$ cat config.mk
export PLATFORM = ihp-sg13g2
export DESIGN_NAME = write_burst_len_ctrl
export DESIGN_NICKNAME = d
export VERILOG_FILES = /design/src/rtl/write_burst_len_ctrl.sv
export SDC_FILE = /design/constraint.sdc
export NUM_CORES = 1
export LEC_CHECK = 0
export ABC_AREA = 0
export BUFFER_PORTS_ARGS = -buffer_cell sg13g2_buf_2
export CAP_MARGIN = 20
export CORE_AREA = 20 20 286 289
export CTS_CLUSTER_SIZE = 4
export DETAILED_ROUTE_END_ITERATION = 6
export DIE_AREA = 0 0 306 309
export PLACE_DENSITY = 0.74
export SYNTH_ARGS = -nofsm -noshare
export SYNTH_HDL_FRONTEND = slang
export SYNTH_SLANG_ARGS = --single-unit
$ cat constraint.sdc
create_clock -name clock -period 6.11 [get_ports clock]
set_clock_uncertainty 0.05 [all_clocks]
set_input_delay 1.222 -clock clock [delete_from_list [all_inputs] [get_ports clock]]
set_output_delay 1.222 -clock clock [all_outputs]
set_load 0.005 [all_outputs]
$ cat src/rtl/write_burst_len_ctrl.sv
// write_burst_len_ctrl
//   Write-side burst scheduler for the VDMA frame-store path. On fsync it
//   sizes the segment (whole frame, or one line in LINE mode) in AXI words.
//   It then requests NOR_BURST_LEN-beat bursts, plus one short tail burst per
//   segment. A burst is only requested once the write FIFO holds enough words.
// Ports
//   clock, rst_n          single clock, async active-low reset
//   vactive, hactive      frame geometry, captured on fsync
//   fsync                 frame start pulse; also aborts a frame in progress
//   fifo_count            words currently in the write FIFO
//   burst_req/ack         request handshake, burst_req held until burst_ack
//   burst_len, tail_flag  beats in the request (not minus one) / tail marker
//   burst_done            last W beat of the accepted burst was sent
//   frame_done            one-cycle pulse after the last burst of the frame
module write_burst_len_ctrl #(
  parameter int NOR_BURST_LEN = 200,
  parameter     MODE          = "ONCE",
  parameter int AXI_DSIZE     = 256,
  parameter int DSIZE         = 24,
  parameter int LSIZE         = 9
) (
  input  logic             clock,
  input  logic             rst_n,
  input  logic [15:0]      vactive,
  input  logic [15:0]      hactive,
  input  logic             fsync,
  input  logic [15:0]      fifo_count,
  output logic             burst_req,
  output logic [LSIZE-1:0] burst_len,
  input  logic             burst_ack,
  input  logic             burst_done,
  output logic             tail_flag,
  output logic             frame_done
);

  localparam bit LINE_MODE = (MODE == "LINE");
  localparam int ASH       = $clog2(AXI_DSIZE);
  localparam logic [31:0] NOR = 32'(NOR_BURST_LEN);

  typedef enum logic [2:0] {IDLE, CALC, WAIT_DATA, REQ, WAIT_DONE, DONE} state_t;

  state_t           state_q, state_d;
  logic [15:0]      v_q, v_d, h_q, h_d;
  logic [15:0]      lines_q, lines_d;
  logic [31:0]      seg_words_q, seg_words_d;
  logic [31:0]      remaining_q, remaining_d;
  logic [LSIZE-1:0] len_q, len_d;
  logic             tail_q, tail_d;

  logic [31:0] seg_pix, seg_words, fifo32, rem_after;
  logic [39:0] seg_bits;
  logic        nor_fit, tail_fit;

  always_ff @(posedge clock or negedge rst_n) begin
    if (!rst_n) begin
      state_q     <= IDLE;
      v_q         <= '0;
      h_q         <= '0;
      lines_q     <= '0;
      seg_words_q <= '0;
      remaining_q <= '0;
      len_q       <= '0;
      tail_q      <= 1'b0;
    end else begin
      state_q     <= state_d;
      v_q         <= v_d;
      h_q         <= h_d;
      lines_q     <= lines_d;
      seg_words_q <= seg_words_d;
      remaining_q <= remaining_d;
      len_q       <= len_d;
      tail_q      <= tail_d;
    end
  end

  always_comb begin
    state_d     = state_q;
    v_d         = v_q;
    h_d         = h_q;
    lines_d     = lines_q;
    seg_words_d = seg_words_q;
    remaining_d = remaining_q;
    len_d       = len_q;
    tail_d      = tail_q;

    seg_pix   = LINE_MODE ? {16'd0, h_q} : 32'(v_q) * 32'(h_q);
    seg_bits  = 40'(seg_pix) * 40'(DSIZE);
    // ceil divide by the AXI word width: any leftover bit costs one more word
    seg_words = 32'(seg_bits >> ASH) + {31'd0, |seg_bits[ASH-1:0]};
    fifo32    = {16'd0, fifo_count};
    nor_fit   = (remaining_q >= NOR) && (fifo32 >= NOR);
    tail_fit  = (remaining_q != 32'd0) && (remaining_q < NOR) && (fifo32 >= remaining_q);
    rem_after = remaining_q - 32'(len_q);

    if (fsync) begin
      // fsync always restarts; an in-flight burst_done is never counted
      // because the FSM leaves WAIT_DONE here
      state_d = CALC;
      v_d     = vactive;
      h_d     = hactive;
    end else begin
      case (state_q)
        IDLE: ;
        CALC: begin
          seg_words_d = seg_words;
          remaining_d = seg_words;
          lines_d     = LINE_MODE ? v_q : 16'd1;
          if (seg_words == 32'd0 || lines_d == 16'd0) state_d = DONE;
          else                                        state_d = WAIT_DATA;
        end
        WAIT_DATA: begin
          if (nor_fit) begin
            len_d   = LSIZE'(NOR_BURST_LEN);
            tail_d  = 1'b0;
            state_d = REQ;
          end else if (tail_fit) begin
            len_d   = LSIZE'(remaining_q);
            tail_d  = 1'b1;
            state_d = REQ;
          end
        end
        REQ: if (burst_ack) state_d = WAIT_DONE;
        WAIT_DONE: begin
          if (burst_done) begin
            remaining_d = rem_after;
            state_d     = WAIT_DATA;
            if (rem_after == 32'd0) begin
              lines_d = lines_q - 16'd1;
              if (lines_q == 16'd1) state_d = DONE;
              else                  remaining_d = seg_words_q;
            end
          end
        end
        DONE:    state_d = IDLE;
        default: state_d = IDLE;
      endcase
    end
  end

  // request and pulse are pure state decodes so reset clears them at once
  assign burst_req  = (state_q == REQ);
  assign frame_done = (state_q == DONE);
  assign burst_len  = len_q;
  assign tail_flag  = tail_q;

endmodule
==> flow_metrics.py, run 1 <==
metrics = {
    "clocking": {
        "hold_buffers": 0,
        "cts_sinks": 122,
        "clkTransAtPathRegs_ps": 20,
        "cts_tree": "built",
        "worstSkewPairLatency_ps": 390,
        "numCtsBuffers": 49,
        "htreeDepth": 5,
        "cts.path.max_buffers": 3,
        "ctsRootBufferMaster": "buf_8",
    },
    "placed_design": {
        "place.detailed.hpwl_um": 62400,
        "gp_congestion": 0.506,
        "place_area_um2": 37300,
        "portBuffers": 64,
        "detailedPlace.worstSlack_ps": 126,
    },
    "floorplan": {
        "well_tap_count": 0,
        "design.core.area_um2": 70200,
        "die_h_um": 309,
        "die_w_um": 306,
        "ios": 65,
        "num_rows": 70,
        "start_util": 0.546,
        "die_area_um2": 94600,
    },
    "sta": {
        "period_needed_ps": 5790,
        "drv_fanout": 1,
        "fin_ws_ps": 319,
        "max-slew-margin-rel": 0.670,
        "worst_pin_slew_ps": 828,
        "fin_crit_sh": 0.948,
        "fmaxAchievable_mhz": 173,
        "slew_viol_final": 0,
        "hold_violations": 0,
        "setup_viol": 0,
        "finalSetupTns_ps": 0,
    },
    "global_routing": {
        "grt_usage": 0.103,
        "antenna_found_initial": 0,
        "busiest_layer": "Metal2",
        "grt_start_max_net_pins": 17,
        "use_metal2": 0.266,
        "gr-usage-metal4": 0.00274,
        "gr-total-overflow": 0,
        "grt_pass1_wl_um": 124000,
        "grt_pass1_vias": 20600,
        "use_metal3": 0.156,
    },
    "synthesis": {
        "synth_top_cell_by_area": "dfrbpq_1",
        "syn_area_per_cell_um2": 11.6,
        "synth_seq_area_share": 0.156,
        "syn_area_um2": 38300,
        "syn_inst": 3299,
        "ys_types": 36,
        "synth_fp_nets": 3352,
        "yosysWarnings": 1,
        "yosysTopAreaCellShare": 0.156,
        "synth_area_leaders": "dfrbpq_1 16%, xnor2_1 14%, nand2_1 8.6%",
        "ys_ff_latch": 122,
    },
    "route": {
        "dr.pass1.iters": 5,
        "vias": 22300,
        "wl_per_cell_um": 23.0,
        "ant_nets": 0,
        "post-route-drc-count": 0,
        "drt_iter0_markers": 1524,
        "routed_via_density": 6.66,
        "routed_wl_um": 77100,
    },
    "setup_path": {
        "crit_family": "compound AO/OA/AOI/OAI gates",
        "crit_path_start_kind": "register",
        "end_kind": "register",
        "cpMaxStageDelayCell": "nor2_1",
        "crit_buf_inv": 5,
        "cp.required_ps": 6310,
        "cp.arrival_ps": 5990,
        "cp.depth": 34,
        "critPathMaxFanout": 8,
        "r2r_cells": 34,
        "critPathMaxStageDelay_ps": 250,
        "critPathKind": "register to register",
    },
    "cells_and_area": {
        "fillers": 4087,
        "ff_latch_area_um2": 5980,
        "multiInputGateArea_um2": 28800,
        "final_nets": 3400,
        "areaGrowthSynthToFinish_pct": 2.81,
        "fin_area_um2": 39400,
        "layout-drive-gt1-share": 0.0504,
    },
    "run_status": {
        "violations": "max-fanout violations",
        "outcome": "complete, but fails checks",
    },
    "min_path": {
        "hold_depth": 2,
        "hold_path.class": "register to register",
    },
    "job": {
        "max_cap_viol_count": 0,
    },
}
==> cell usage in the layout, fill, tap and decap left out, types with 8 or more instances in the layout <==
cell      synthesis  routed
a21o_1           95      95
a21oi_1         209     206
a21oi_2           7      10
a221oi_1         65      65
a22oi_1          96      96
and2_1           94      94
and3_1           32      32
and4_1            8       8
buf_1           222     248
buf_16            0      16
buf_2            71      90
buf_8            20      33
dfrbpq_1        122     122
inv_1            90      96
mux2_1           75      75
nand2_1         454     452
nand2b_1         87      86
nand3_1          74      74
nand3b_1         27      27
nand4_1          62      62
nor2_1          219     218
nor2b_1          57      57
nor3_1           81      80
nor4_1           29      28
o21ai_1         306     306
or2_1            96      96
or3_1            28      28
xnor2_1         376     376
xor2_1          149     149
==> path summary, 6_finish.rpt <==
path / startpoint / end / slack [ps]
max: h_q[2] / state_q[0] / 320
min: seg_words_q[18] / seg_words_q[18] / 240
max reg2reg: h_q[2] / state_q[0] / 320
min reg2reg: seg_words_q[18] / seg_words_q[18] / 240
max in group asynchronous: rst_n / h_q[7] / 3640
min in group asynchronous: rst_n / lines_q[13] / 1020
==> kinds of logic (layout without fill, tap and decap cells) <==
group	after synthesis	in the layout	share of synthesized area
mux	75	75	0.0355
xor+xnor	525	525	0.199
other cells	0	1	0
simple gates	1364	1364	0.306
buf+inv	433	485	0.0951
flops	122	122	0.156
compound gates	780	780	0.209
==> worst min-delay path, delay by kind of cell (launching register included) <==
kind / cells / cell delay (ps)
simple gates: 1 / 40
compound gates: 1 / 40
flops: 1 / 170
==> per-stage QoR <==
step / std cells / hold slack [ps] / util
after global routing: 3351 / 251 / 0.561
after global placement: 3228 / 225 / 0.531
final: 3352 / 236 / 0.561
after CTS: 3283 / 237 / 0.553
after detailed placement: 3228 / 230 / 0.531
after floorplan: 3299 / 212 / -
==> synth_stat cells (all sizes together) <==
library cell and n:
or3 28, inv 91, a21o 97, nand3b 27, xor2 149, and3 32, nor2 222, nand2b 88
a22oi 96, mux2 75, a221oi 65, and4 8, dfrbpq 122, xnor2 376, nor2b 57, and2 94
o21ai 306, a21oi 216, nor4 29, nand2 458, nand3 74, buf 342, or2 96, or4 6
nand4 62, nor3 83
==> what timing repair did <==
| item | CTS | global route |
|---|---|---|
| setup buffers | 0 | 68 |
| resized for setup | 0 | 12 |
| endpoints found under the setup margin | 0 | 11 |
==> routing by layer <==
layer   vias up  wire length, um
Metal3      855            32200
Metal5        -               17
Metal4        5             4570
Metal1    11300                -
Metal2    10200            40300
==> state kept, by name (all words and copies together) (netlist names) <==
register,cells
v_q,16
lines_q,16
seg_words_q,29
burst_len,9
remaining_q,32
h_q,16
state_q,3
tail_flag,1
==> layout make-up <==
class,instances,share of cell area
clock inverters,6,0.000828
flip-flops and latches,122,0.152
repair buffers,339,0.0667
inverters,91,0.0126
multi-input cells,2744,0.730
diodes,1,0.000138
clock buffers,49,0.0382
Power of run 1 is not shown: default switching activity piles up to over one toggle a cycle in this logic, so the estimate is an artifact.
==> run 2: changes to the inputs <==
CORE_AREA = 20 20 237 348   (was 20 20 286 289)
CTS_BUF_LIST = sg13g2_buf_2   (was unset)
DIE_AREA = 0 0 257 368   (was 0 0 306 309)
==> run 2 against run 1 <==
  * The flow still finishes with violations (max-fanout violations)
  * First-iteration DRC count up 9.9%
  * Largest cell class unchanged
  * Flip-flop and latch count did not move
  * Setup slack better by 100 ps
  * Critical endpoint unchanged
==> flow_metrics.py, run 2 (synthesis gave the netlist of run 1 again) <==
metrics = {
    "run_status": {
        "outcome": "complete, but fails checks",
        "violations": "max-fanout violations",
    },
    "global_routing": {
        "grt_usage": 0.104,
        "gr-total-overflow": 0,
        "grt_start_max_net_pins": 17,
        "gr-usage-metal4": 0.00298,
        "antenna_found_initial": 1,
        "use_metal3": 0.147,
        "busiest_layer": "Metal2",
        "grt_pass1_vias": 20500,
        "use_metal2": 0.282,
        "grt_pass1_wl_um": 124000,
    },
    "route": {
        "dr_wl_metal4_um": 5540,
        "routed_wl_um": 78400,
        "vias": 22600,
        "wl_metal3_um": 30400,
        "wl_per_cell_um": 23.2,
        "ant_nets": 0,
        "routed_via_density": 6.68,
        "drt_iter0_markers": 1675,
        "post-route-drc-count": 0,
        "dr.pass1.iters": 5,
        "wl_metal2_um": 42400,
    },
    "cells_and_area": {
        "largest_register_ffs": 32,
        "top_register": "remaining_q",
        "largest_registers": "remaining_q (32), seg_words_q (29)",
        "final_nets": 3435,
        "layout-drive-gt1-share": 0.0573,
        "final_cells": 3387,
        "fin_area_um2": 38700,
        "mostFrequentLayoutCells": "449 x nand2_1, 376 x xnor2_1, 306 x o21ai_1",
        "fillers": 4211,
        "ff_latch_area_um2": 5980,
        "mostFrequentLayoutCell": "nand2_1",
        "areaGrowthSynthToFinish_pct": 0.871,
        "multiInputGateArea_um2": 28800,
    },
    "sta": {
        "fin_crit_sh": 0.931,
        "hold_violations": 0,
        "worst_pin_slew_ps": 778,
        "slew_viol_final": 0,
        "drv_fanout": 1,
        "fmaxAchievable_mhz": 176,
        "setup_viol": 0,
        "max-slew-margin-rel": 0.690,
        "period_needed_ps": 5690,
    },
    "floorplan": {
        "well_tap_count": 0,
        "die_w_um": 257,
        "design.core.area_um2": 70400,
        "num_rows": 86,
        "die_h_um": 368,
        "ios": 65,
        "start_util": 0.545,
        "die_area_um2": 94600,
    },
    "setup_path": {
        "cp.arrival_ps": 5930,
        "crit_buf_inv": 8,
        "timing.rr.start": "h_q[5]",
        "cp.required_ps": 6350,
        "cpMaxStageDelayCell": "xnor2_1",
        "critPathMaxFanout": 8,
        "crit_path_start_kind": "register",
        "timing.rr.end": "state_q[0]",
        "r2r_cells": 36,
        "end_kind": "register",
        "crit_family": "simple AND/OR/NAND/NOR gates",
        "critPathKind": "register to register",
        "ff2ff_setup_slack_ps": 420,
        "cpMostUsedCell": "xnor2_1",
        "critPathMaxStageDelay_ps": 280,
    },
    "clocking": {
        "clkTransAtPathRegs_ps": 60,
        "htreeDepth": 5,
        "cts.path.max_buffers": 3,
        "worstSkewPairLatency_ps": 450,
        "cts_tree": "built",
        "cts_sinks": 122,
        "hold_buffers": 0,
        "ctsRootBufferMaster": "buf_2",
        "numCtsBuffers": 49,
    },
    "placed_design": {
        "place_area_um2": 37300,
        "place_inst": 3229,
        "place.detailed.hpwl_um": 63200,
        "gp_congestion": 0.495,
        "portBuffers": 64,
    },
    "min_path": {
        "hold_depth": 2,
        "min_from": "seg_words_q[27]",
        "whs_endpoint": "seg_words_q[27]",
        "hold_path.class": "register to register",
    },
    "job": {
        "max_cap_viol_count": 0,
    },
}
run 2: changes by cell type in the layout (fill, tap and decap cells not counted), moves of 2 or more:
cell,previous run,this run
buf_2,90,154
buf_16,16,0
dfrbpq_2,0,2
nand2_1,452,449
buf_8,33,0
nand2_2,6,9
buf_1,248,268
nor2_1,218,216
dfrbpq_1,122,120
nor2_2,4,6
run 2: stage by stage:
stage | utilization | setup TNS (ps) | hold slack (ps) | worst slack, ps
after floorplan | - | 0 | 212 | 1240
after global placement | 0.530 | 0 | 226 | 282
after detailed placement | 0.530 | -13.7 | 228 | -13.7
after CTS | 0.537 | 0 | 248 | 30.3
after global routing | 0.550 | -89.1 | 267 | -42.5
final | 0.550 | 0 | 249 | 421
run 2: layout make-up:
type / count / share of cell area
Multi-Input combinational cell: 2744 / 0.745
Clock inverter: 6 / 0.000844
Inverter: 91 / 0.0129
Timing Repair Buffer: 374 / 0.0753
Sequential cell: 122 / 0.155
Clock buffer: 49 / 0.0115
Antenna cell: 1 / 0.000141
run 2: per-layer routing:
metal | share of wire | vias to the layer above
Metal1 | - | 11400
Metal4 | 0.071 | 18
Metal2 | 0.54 | 10300
Metal5 | 0.0017 | -
Metal3 | 0.39 | 952
run 2: worst max path at each step:
stage,from,endpoint,depth (start not counted)
floorplan,v_q[3],state_q[1],40
finish,h_q[5],state_q[0],36
detailed placement,v_q[0],state_q[1],33
global placement,v_q[3],state_q[0],31
global route,v_q[2],state_q[0],34
CTS,v_q[0],state_q[0],33
run 2: timing repair:
item | CTS | global route
resized for setup | 1 | 29
setup endpoints to repair | 4 | 15
pin swaps | 0 | 64
setup buffers | 0 | 102
run 2: worst min-delay path, delay by kind of cell, from the launching register on:
family	cells	cell delay [ps]
compound gates	1	40
flops	1	190
simple gates	1	40
Power of run 2 is left out for the same reason.
==> run 3: changes to the inputs <==
CTS_BUF_LIST = sg13g2_buf_2 sg13g2_buf_4 sg13g2_buf_8   (was sg13g2_buf_2)
==> run 3 against run 2 <==
  * The flow still finishes with violations (max-fanout violations)
  * First-iteration DRC count fell by 4.8%
  * Maximum frequency rose by 0.18%
  * Hold slack got worse by 10 ps
  * Register-to-register slack barely moved
  * Count of clock-buffer cells in the layout did not move
  * Core utilization rose by 1.0 points
  * Wire length barely moved
  * Sequential share of layout area fell by 0.29 points
  * Critical path depth fell by 1
  * Flip-flop and latch count did not move
  * Die area did not move
  * Non-clock buffer count did not move
==> flow_metrics.py, run 3 (synthesis gave the netlist of run 1 again) <==
metrics = {
    "run_status": {
        "outcome": "complete, but fails checks",
        "violations": "max-fanout violations",
    },
    "floorplan": {
        "well_tap_count": 0,
        "die_area_um2": 94600,
        "die_h_um": 368,
        "start_util": 0.545,
        "num_rows": 86,
        "die_w_um": 257,
        "design.core.area_um2": 70400,
        "ios": 65,
    },
    "route": {
        "wl_metal2_um": 42400,
        "post-route-drc-count": 0,
        "vias": 22500,
        "dr_wl_metal4_um": 5610,
        "wl_per_cell_um": 23.2,
        "drt_iter0_markers": 1594,
        "dr.pass1.iters": 5,
        "wl_metal3_um": 30400,
        "routed_via_density": 6.65,
        "ant_nets": 0,
        "routed_wl_um": 78400,
    },
    "sta": {
        "slew_viol_final": 0,
        "drv_fanout": 1,
        "holdWs_ps": 239,
        "setup_viol": 0,
        "fin_crit_sh": 0.929,
        "worst_pin_slew_ps": 774,
        "fin_ws_ps": 431,
        "period_needed_ps": 5680,
        "max-slew-margin-rel": 0.691,
        "hold_violations": 0,
        "fmaxAchievable_mhz": 176,
    },
    "clocking": {
        "clkTransAtPathRegs_ps": 30,
        "cts_tree": "built",
        "ctsRootBufferMaster": "buf_8",
        "htreeDepth": 5,
        "numCtsBuffers": 49,
        "worstSkewPairLatency_ps": 310,
        "cts_sinks": 122,
        "cts.path.max_buffers": 3,
    },
    "cells_and_area": {
        "ff_latch_area_um2": 5980,
        "top_register": "remaining_q",
        "mostFrequentLayoutCells": "450 x nand2_1, 376 x xnor2_1, 306 x o21ai_1",
        "areaGrowthSynthToFinish_pct": 2.71,
        "largest_register_ffs": 32,
        "layout-drive-gt1-share": 0.0564,
        "largest_registers": "remaining_q (32), seg_words_q (29)",
        "fillers": 4129,
        "diodes": 0,
        "mostFrequentLayoutCell": "nand2_1",
        "final_nets": 3435,
        "final_util": 0.560,
        "multiInputGateArea_um2": 28800,
    },
    "setup_path": {
        "cpMaxStageDelayCell": "dfrbpq_1",
        "critPathKind": "register to register",
        "end_kind": "register",
        "critPathMaxStageDelay_ps": 250,
        "cpMostUsedCell": "xnor2_1",
        "critPathMaxFanout": 7,
        "crit_path_start_kind": "register",
        "crit_buf_inv": 6,
        "cp.arrival_ps": 5800,
        "crit_family": "XOR/XNOR gates",
        "cp.required_ps": 6240,
    },
    "placed_design": {
        "detailedPlace.worstSlack_ps": -13.7,
        "place.detailed.hpwl_um": 63200,
        "portBuffers": 64,
        "gp_congestion": 0.495,
    },
    "global_routing": {
        "grt_usage": 0.105,
        "grt_start_max_net_pins": 17,
        "grt_pass1_wl_um": 125000,
        "gr-total-overflow": 0,
        "grt_pass1_vias": 20500,
        "antenna_found_initial": 0,
    },
    "min_path": {
        "hold_path.class": "register to register",
    },
    "job": {
        "max_cap_viol_count": 0,
    },
}
-- run 3: worst paths after layout --
kind                                  from               to  slack (ps)  cells past startpoint
setup reg to reg                    v_q[6]       state_q[0]         430                     35
setup / recovery                    v_q[6]       state_q[0]         430                     35
min in group asynchronous            rst_n        tail_flag        1080                      1
hold reg to reg            seg_words_q[28]  seg_words_q[28]         240                      2
hold / removal             seg_words_q[28]  seg_words_q[28]         240                      2
max in group asynchronous            rst_n          v_q[14]        3780                      5
-- run 3: final cells by class --
cell class / instances / share of cell area
clock buffers: 49 / 0.0293
clock inverters: 6 / 0.000829
inverters: 91 / 0.0126
multi-input cells: 2744 / 0.731
flip-flops and latches: 122 / 0.152
repair buffers: 374 / 0.0741
-- run 3: tightest hold or removal path: cells and delay by family (launching register included) --
kind / cells / cell delay (ps)
compound gates: 1 / 40
flops: 1 / 180
simple gates: 1 / 40
-- run 3: through the flow --
stage	cell area (um2)	cells	setup TNS [ps]
2_1_floorplan	38300	3299	0
3_3_place_gp	37300	3229	0
3_5_place_dp	37300	3229	-13.7
4_1_cts	38500	3284	0
5_1_grt	39400	3386	-91.1
6_report	39400	3386	0
-- run 3: what timing repair did --
item | in CTS | in global routing
gates resized for setup | 1 | 27
setup buffers | 0 | 102
pin swaps | 0 | 64
endpoints found under the hold margin | 0 | 0
setup endpoints to repair | 3 | 16
hold buffers | 0 | 0
-- run 3: layer usage --
metal,vias up,share of wire,GRT usage
Metal1,11400,-,-
Metal2,10200,0.54,0.284
Metal3,928,0.39,0.147
Metal4,15,0.072,0.00235
Metal5,-,0.00077,0
Power of run 3 is left out for the same reason.
